--- config.mk ---
export PLATFORM = asap7
export DESIGN_NAME = ifmap_pingpong_streamer
export DESIGN_NICKNAME = d
export VERILOG_FILES = /design/src/rtl/ifmap_pkg.sv /design/src/rtl/ifmap_bank_ram.sv /design/src/rtl/ifmap_pingpong_streamer.sv
export SDC_FILE = /design/constraint.sdc
export NUM_CORES = 2
export LEC_CHECK = 0
export ABC_AREA = 1
export BUFFER_PORTS_ARGS = -buffer_cell BUFx2_ASAP7_75t_R
export CAP_MARGIN = 20
export CELL_PAD_IN_SITES_DETAIL_PLACEMENT = 1
export CELL_PAD_IN_SITES_GLOBAL_PLACEMENT = 1
export CORE_ASPECT_RATIO = 0.6
export CORE_MARGIN = 3
export CORE_UTILIZATION = 43
export CORNER = TC
export DETAILED_ROUTE_END_ITERATION = 10
export PLACE_DENSITY_LB_ADDON = 0.1
export SLEW_MARGIN = 10
export SYNTH_ARGS = -nofsm -noshare
export SYNTH_HDL_FRONTEND = slang
export SYNTH_SLANG_ARGS = --single-unit
--- constraint.sdc ---
# times in ps, capacitances in fF
create_clock -name clk -period 2260 [get_ports clk]
set_input_delay 113 -clock clk [delete_from_list [all_inputs] [get_ports clk]]
set_output_delay 113 -clock clk [all_outputs]
set_load 0.5 [all_outputs]
--- src/rtl/ifmap_pkg.sv ---
// Shared geometry, packet layout and FSM encoding for the ping-pong ifmap streamer.
package ifmap_pkg;

    localparam int DEF_DEPTH_I        = 25;
    localparam int DEF_KERNEL         = 5;
    localparam int DEF_NUM_BANKS      = 2;
    localparam int DEF_PACKET_D_WIDTH = 40;
    localparam int DEF_DEST_W         = 4;
    localparam int DEF_ADDR_W         = 10;

    localparam int OUT_ROWS = DEF_DEPTH_I - DEF_KERNEL + 1;
    localparam int PKT_W    = DEF_DEST_W + DEF_PACKET_D_WIDTH;

    typedef struct packed {
        logic [DEF_DEST_W-1:0]         dest;
        logic [DEF_PACKET_D_WIDTH-1:0] payload;
    } pkt_t;

    typedef enum logic [1:0] {
        S_IDLE,
        S_FETCH,
        S_SEND,
        S_ADV
    } state_t;

endpackage

--- src/rtl/ifmap_bank_ram.sv ---
// One spike-map bank: per-bit writes, whole-row synchronous read.
module ifmap_bank_ram
    import ifmap_pkg::*;
#(
    parameter int DEPTH_I = DEF_DEPTH_I,
    parameter int ROW_W   = $clog2(DEF_DEPTH_I)
) (
    input  logic               clk,
    input  logic               rst,
    input  logic               wr_en,
    input  logic [ROW_W-1:0]   wr_row,
    input  logic [ROW_W-1:0]   wr_col,
    input  logic               wr_bit,
    input  logic               rd_en,
    input  logic [ROW_W-1:0]   rd_row,
    output logic [DEPTH_I-1:0] rd_data
);

    logic [DEPTH_I-1:0] mem [DEPTH_I];

    always_ff @(posedge clk) begin
        if (wr_en) mem[wr_row][wr_col] <= wr_bit;
    end

    // The read register doubles as the packet payload, so it must reset.
    always_ff @(posedge clk) begin
        if (rst)        rd_data <= '0;
        else if (rd_en) rd_data <= mem[rd_row];
    end

endmodule

--- src/rtl/ifmap_pingpong_streamer.sv ---
// Two-bank ifmap buffer streaming KERNEL-row sliding windows as addressed packets.
module ifmap_pingpong_streamer
    import ifmap_pkg::*;
#(
    parameter int DEPTH_I        = DEF_DEPTH_I,
    parameter int KERNEL         = DEF_KERNEL,
    parameter int NUM_BANKS      = DEF_NUM_BANKS,
    parameter int PACKET_D_WIDTH = DEF_PACKET_D_WIDTH,
    parameter int DEST_W         = DEF_DEST_W,
    parameter int ADDR_W         = DEF_ADDR_W
) (
    input  logic                             clk,
    input  logic                             rst,
    input  logic                             wr_valid,
    output logic                             wr_ready,
    input  logic                             wr_bank,
    input  logic [ADDR_W-1:0]                wr_addr,
    input  logic                             wr_data,
    input  logic                             load_done,
    input  logic                             load_bank,
    output logic                             pkt_valid,
    input  logic                             pkt_ready,
    output logic [DEST_W+PACKET_D_WIDTH-1:0] pkt_data,
    output logic                             frame_done,
    output logic                             busy,
    output logic                             err
);

    localparam int N_ROWS = DEPTH_I - KERNEL + 1;
    localparam int ROW_W  = $clog2(DEPTH_I);
    localparam int J_W    = $clog2(N_ROWS);
    localparam int CELLS  = DEPTH_I * DEPTH_I;
    localparam int PAD_W  = PACKET_D_WIDTH - DEPTH_I;

    state_t               state, state_n;
    logic [J_W-1:0]       j_q;
    logic [DEST_W-1:0]    k_q, dest_q;
    logic                 cur_bank, rd_bank_q;
    logic [NUM_BANKS-1:0] bank_full;
    logic                 wr_fire, addr_ok, k_last, j_last;
    logic                 bank_done, rd_en;
    logic [ROW_W-1:0]     wr_row, wr_col, rd_row;
    logic [DEPTH_I-1:0]   rd_rows [NUM_BANKS];

    assign wr_ready = !rst && !bank_full[wr_bank];
    assign wr_fire  = wr_valid && wr_ready;
    assign addr_ok  = 32'(wr_addr) < CELLS;
    assign wr_row   = ROW_W'(wr_addr / ADDR_W'(DEPTH_I));
    assign wr_col   = ROW_W'(wr_addr % ADDR_W'(DEPTH_I));
    assign k_last   = k_q == DEST_W'(KERNEL - 1);
    assign j_last   = j_q == J_W'(N_ROWS - 1);
    assign rd_row   = ROW_W'(j_q) + ROW_W'(k_q);

    for (genvar b = 0; b < NUM_BANKS; b++) begin : g_bank
        ifmap_bank_ram #(
            .DEPTH_I(DEPTH_I),
            .ROW_W  (ROW_W)
        ) u_ram (
            .clk    (clk),
            .rst    (rst),
            .wr_en  (wr_fire && addr_ok && wr_bank == 1'(b)),
            .wr_row (wr_row),
            .wr_col (wr_col),
            .wr_bit (wr_data),
            .rd_en  (rd_en && cur_bank == 1'(b)),
            .rd_row (rd_row),
            .rd_data(rd_rows[b])
        );
    end

    // rd_bank_q pins the payload mux so pkt_data only moves on a fetch.
    assign pkt_data = {dest_q, {PAD_W{1'b0}}, rd_rows[rd_bank_q]};

    always_ff @(posedge clk) begin
        if (rst) state <= S_IDLE;
        else     state <= state_n;
    end

    always_comb begin
        state_n = state;
        unique case (state)
            S_IDLE:  if (bank_full[cur_bank]) state_n = S_FETCH;
            S_FETCH: state_n = S_SEND;
            S_SEND:  if (pkt_ready) state_n = S_ADV;
            S_ADV:   state_n = (k_last && j_last) ? S_IDLE : S_FETCH;
            default: state_n = S_IDLE;
        endcase
    end

    always_comb begin
        pkt_valid = 1'b0;
        busy      = 1'b1;
        rd_en     = 1'b0;
        bank_done = 1'b0;
        unique case (state)
            S_IDLE:  busy = 1'b0;
            S_FETCH: rd_en = 1'b1;
            S_SEND:  pkt_valid = 1'b1;
            S_ADV:   bank_done = k_last && j_last;
            default: busy = 1'b0;
        endcase
    end

    assign frame_done = bank_done && cur_bank == 1'(NUM_BANKS - 1);

    always_ff @(posedge clk) begin
        if (rst) begin
            j_q       <= '0;
            k_q       <= '0;
            cur_bank  <= 1'b0;
            dest_q    <= '0;
            rd_bank_q <= 1'b0;
        end else begin
            if (rd_en) begin
                dest_q    <= k_q;
                rd_bank_q <= cur_bank;
            end
            if (state == S_ADV) begin
                if (!k_last) begin
                    k_q <= k_q + 1'b1;
                end else begin
                    k_q <= '0;
                    if (!j_last) begin
                        j_q <= j_q + 1'b1;
                    end else begin
                        j_q      <= '0;
                        cur_bank <= (cur_bank == 1'(NUM_BANKS - 1)) ? 1'b0 : cur_bank + 1'b1;
                    end
                end
            end
        end
    end

    // A write sampled alongside load_done uses the pre-set flag, so it lands.
    always_ff @(posedge clk) begin
        if (rst) begin
            bank_full <= '0;
            err       <= 1'b0;
        end else begin
            for (int b = 0; b < NUM_BANKS; b++) begin
                if (load_done && load_bank == 1'(b)) bank_full[b] <= 1'b1;
                if (bank_done && cur_bank == 1'(b))  bank_full[b] <= 1'b0;
            end
            if ((wr_fire && !addr_ok) || (load_done && bank_full[load_bank]))
                err <= 1'b1;
        end
    end

endmodule

# Yosys cells after proc, flatten, opt, wreduce, memory -nomap -nowiden
# Memories as Yosys holds them, arrays and structs flattened. A register that Yosys moved wholly into a read port is not among the register bits.
# Cells that the tools add are included.
# W data, S select, Z words.
# totals
regBits	20
mem_bits_rw	1250
input_bits	18
out_inout_bits	49
wordCells	86
mem_count	2
# classes
addsub	4
n_div	2
magnitude_cmp	7
eq_ne	7
n_mux	26
bitwise	4
n_reduce_logical	25
# mem_list
name	words	width	read_ports	rd_ports_with_merged_regs	wr	line	rtl
g_bank[0].u_ram.mem	25	25	1	1	1	ifmap_bank_ram.sv:19	logic [DEPTH_I-1:0] mem [DEPTH_I];
g_bank[1].u_ram.mem	25	25	1	1	1	ifmap_bank_ram.sv:19	
# ops
op	n
$mux W25	5
$logic_and A1 B1 Y1	15
$mux W1	15
$div A10 B5 Y10 const B	1
$lt A10 B10 Y1 const B	1
$mod A10 B5 Y10 const B	1
$pmux W2 S4	1
$lt A1 B2 Y1 const B	3
$lt A5 B6 Y1 const B	1
$add A5 B1 Y5 const B	1
$add A5 B4 Y5	1
$demux W1 S5	1
$eq A5 B5 Y1 const B	1
$ge A5 B1 Y1 const B	1
$mux W5	1
$add A4 B1 Y4 const B	1
$eq A2 B2 Y1 const B	2
$eq A4 B3 Y1 const B	1
$mux W2	2
$mux W4	1
$ne A2 B2 Y1 const B	2
$reduce_and A2 Y1	2
$reduce_or A2 Y1	2
$logic_not A1 Y1	3
8 further kinds	10

# Logic depth before layout (Yosys ltp)
# logic_depth
word_depth	9
ltp_mapped	30

# Hierarchy
# A second synthesis with hierarchy kept.
# unflattened
cells_unflattened	8571
area_unflattened_um2	1113.343
# by_module_without_submodules
mod	instances	cells_each	area_each_um2	seq_area_each_um2
ifmap_bank_ram at g_bank[0].u_ram	1	4112	539.970	189.540
ifmap_bank_ram at g_bank[1].u_ram	1	4102	535.290	189.540
ifmap_pingpong_streamer	1	357	38.083	5.832

# Worst setup path before layout
# OpenSTA, ideal clock, no wires.
# synth_timing
path_type	input to register
start	input port wr_addr[5]
end	memory g_bank[0].u_ram.mem[8][2] (netlist name)
setup_time_ps	20.6
t_arrival_ps	857.0
setup_slack_ps	1382.4
stages	28
path_cell_list	BUFx4f > INVx2 > NAND3x1 > AOI21x1 > OAI21x1 > NAND2x1 > AOI21x1 > OAI21x1 > OAI21x1 > XOR2x2 > NAND2x1 > NOR2x1 > OAI21x1 > NAND3x1 > AOI21x1 > AOI21x1 > XOR2x2 > NAND2x1 > XNOR2x2 > NAND2x1 > NAND2x2 > NAND2x1 > BUFx12f > NOR2x1 > NAND2x1 > BUFx6f > OAI21x1 > NAND2x1
# synth_between
elab_chain_len	6
elab_cells_between_ends	12
# synth_lines
item	line	rtl
start: declaration	ifmap_pingpong_streamer.sv:17	input logic [ADDR_W-1:0] wr_addr,
$mod A10 B5 Y10	ifmap_pingpong_streamer.sv:49	assign wr_col = ROW_W'(wr_addr % ADDR_W'(DEPTH_I));
$lt A5 B6 Y1 (implied by the code) or $ge A5 B1 Y1 (tied branches)	ifmap_bank_ram.sv:22	if (wr_en) mem[wr_row][wr_col] <= wr_bit;
$logic_and A1 B1 Y1 (implied by the code)	ifmap_bank_ram.sv:22	
$mux W1 (implied by the code)	ifmap_bank_ram.sv:22	
$demux W1 S5	ifmap_bank_ram.sv:22	
$mux W25 (implied by the code)	ifmap_bank_ram.sv:22	
end: declaration	ifmap_bank_ram.sv:19	
# Several ways; a longest one is shown, not always the timed one.

# Worst setup path in the final report
# layout_timing
start	input port wr_addr[9]
end	memory g_bank[0].u_ram.mem[11][16] (netlist name)
# Same word-level chain as after synthesis.

==> metrics <==
IO Pins 67; Die H approximately 47 um; die area 3450 sq um; synthesized area 1190 sq um; aggregate global-route resource usage around an eighth; CTS tree done; Clock transition at path regs about 16 ps; critical path's slowest cell NAND3x2; post-cts hold buffer count 0; DR vias ~88000; Routed Antenna Nets 0; ANT cells 0; Initial Utilization about 44%; Skew-Pair Late Insertion Delay roughly 110 ps; max_cap viols 0; H-tree lvl count 3; vias in the first global route 76000; drt pass-1 iters 5; RSZ-0062 raised after global routing false; Slew Limit Fails 0; chip width roughly 74 um; Core Region about 2700 sq um; Resized cells post-CTS 0; final WL about 38 mm; routed length on M4 3.68 mm; min Tclk post-route between 1000 and 1500 ps; PwrDens approximately 1500 nW/um^2; Worst setup SP type primary input; GP Congestion 0.574; WS Path Type primary input to flip-flop; IO Port Bufs 51; Main synth FF type DFFHQNx1; Post-CTS Setup Bufs 0; Worst slew margin 5.92%; Worst Clk Skew between 10 and 15 ps; fin nets approximately 9000; syn avg cell area between 0.1 and 0.15 sq um; placed cells about 9300; CP Capture Type flip-flop; # rows 149; routed len/inst 4.07 um; Slew @ Worst Pin 301 ps; share of cells above drive strength 1 11.5%; status complete, no violations; leakage power 1120 nW; Layout Utilization 43.9%; Arr. time, crit path 1168 ps; first-pass GRT wire length ~53 mm; Finished Layout Cells between 9000 and 10000; delay-heaviest family, CP compound AO/OA/AOI/OAI gates; asr flop ratio synth 0%; grt total ovfl 0; f_max 928 MHz; Hold Worst Slack around 47 ps; Final Hold Fails 0; clk sinks ~1300; synthesis-to-layout area growth 0.827%; largest net degree at the start of global routing 131; Avg Vias per Cell ~9.3; maximum fanout along the worst path 26; critical path required time 2350 ps; residual DRC count 0; crit-path max cell delay between 100 and 150 ps; setup TNS 0 ps; Seq/Total Area, Yosys around a third; Distinct cells, synth 42; worst min path class primary input to flip-flop; DP HPWL ~21 mm; endpoints failing setup 0; maximum VDD drop between 1 and 1.5 mV; Crit path top cell by count AOI21x1; cell count after synthesis 9522; Tcrit/Tclk final between 40% and 50%; clock buffer depth 3; Crit path buffers/inverters 3; wl on M2 about 16 mm; WL M3 18.1 mm; CTS Buf Count slightly above 70; CTS Root Cell BUFx16f; synth warn 1; initial drt markers around 1500; Yosys reg bits roughly 1300
-- registers in the layout, summed over array words and instances, names as in the netlist, 2 cells and up --
register,count
dest_q,4
g_bank.u_ram.mem,1250
j_q,5
g_bank.u_ram.rd_data,50
state,2
bank_full,2
k_q,4
-- per-stage QoR --
step	total power, mW	setup WS, ps	instance area [sq um]
CTS	1.83	1213	1200
floorplan	1.10	1382	1190
global placement	1.19	1121	1150
finish	1.84	1182	1200
detailed placement	1.19	1093	1150
global route	1.87	1145	1200
-- synthesized netlist by cell type (all sizes together), types with 3 or more instances --
master     n  area share (%)
DFFHQN  1320              32
INV     1235             4.6
NAND2   1235             9.1
OAI21   1069              10
AO21    1030             7.6
NAND3    936              13
BUF      904             6.0
OA21     465             4.0
NOR2     328             2.5
AOI21    317             3.1
NOR3     240             3.4
OR3      145             1.1
AND3     107            0.79
AO32      57            0.56
AND2      51            0.38
AOI221    27            0.46
XOR2      15            0.20
OA211     11            0.11
AND4       6           0.052
AO221      6           0.074
OA22       4           0.049
FA         3           0.052
OR2        3           0.022
-- cells in the final DEF (no fill, tap or decap), types with 4 or more instances in the layout --
cell type / n
BUFx3: 136
OR3x1: 145
DFFHQNx1: 1319
XOR2x2: 15
NOR2x1: 318
BUFx16f: 5
NOR2x2: 10
BUFx2: 64
BUFx6f: 35
AO221x1: 6
NAND3x1: 912
INVx4: 7
NAND2x1: 1225
AND2x2: 51
BUFx10: 23
NAND3x2: 24
AO32x1: 57
AND4x1: 6
OAI21x1: 1069
OA211x2: 11
AND3x1: 107
OA21x2: 465
INVx1: 1182
INVx2: 10
AO21x1: 1030
NOR3x1: 224
NAND2x2: 10
BUFx4f: 13
TIELOx1: 15
OA22x2: 4
AOI221x1: 27
NOR3x2: 16
BUFx24: 82
AOI21x1: 317
INVx3: 38
-- worst paths after layout --
| check | start | to | slack [ps] | cells past startpoint |
|---|---|---|---|---|
| worst min register to register | g_bank[1].u_ram.mem[10][15]$_DFFE_PP_ | g_bank[1].u_ram.mem[10][15]$_DFFE_PP_ | 60 | 3 |
| worst min-delay path | pkt_ready | state[0]$_SDFFE_PP0P_ | 47 | 4 |
| worst max register to register | j_q[0]$_SDFFE_PP0P_ | g_bank[1].u_ram.rd_data[17]$_SDFFE_PP0P_ | 1413 | 12 |
| worst max-delay path | wr_addr[9] | g_bank[0].u_ram.mem[11][16]$_DFFE_PP_ | 1182 | 26 |
-- metal layers --
layer / part of all wire (%) / GRT usage (%)
M7: 0.018 / 0
M6: 0.0026 / 0
M5: 1.3 / 1.11
M4: 9.6 / 2.74
M3: 47 / 25.9
M2: 42 / 32.6
-- layout make-up --
class,count,area (sq um)
well taps,449,13.1
fillers,16600,1530
inverters,1235,55.5
clock buffers,121,40.5
flip-flops and latches,1320,385
tie cells,15,0.656
clock inverters,7,0.977
multi-input cells,6062,677
repair buffers,238,25.0
-- worst reg2reg max path, delay by kind of cell (launching register included) --
family / cells / stage delay, ps
buffers and inverters: 5 / 460
AOI/OAI and AO/OA: 4 / 197
DFF: 1 / 72
and+or+nand+nor: 2 / 49
xor gates and xnor gates: 1 / 47
-- cells by family (layout without fill, tap and decap cells) --
| family | count (synthesis) | after routing | share of synthesized area, % |
|---|---|---|---|
| flops | 1320 | 1320 | 32.4 |
| other cells | 1 | 15 | 0.00368 |
| simple gates | 3052 | 3052 | 30.2 |
| compound gates | 2990 | 2990 | 26.5 |
| buf+inv | 2139 | 1601 | 10.6 |
| xor+xnor | 17 | 17 | 0.229 |
| fa+ha+maj | 3 | 3 | 0.0515 |
-- report_power, final --
group          internal [mW]  switching [mW]  leakage [nW]  total (mW)
clock                  0.399           0.268          65.6       0.667
sequential             0.740          0.0134           288       0.754
combinational         0.0847           0.333           763       0.419
total                   1.22           0.614          1120        1.84
Power figures use the tool's default switching activity.
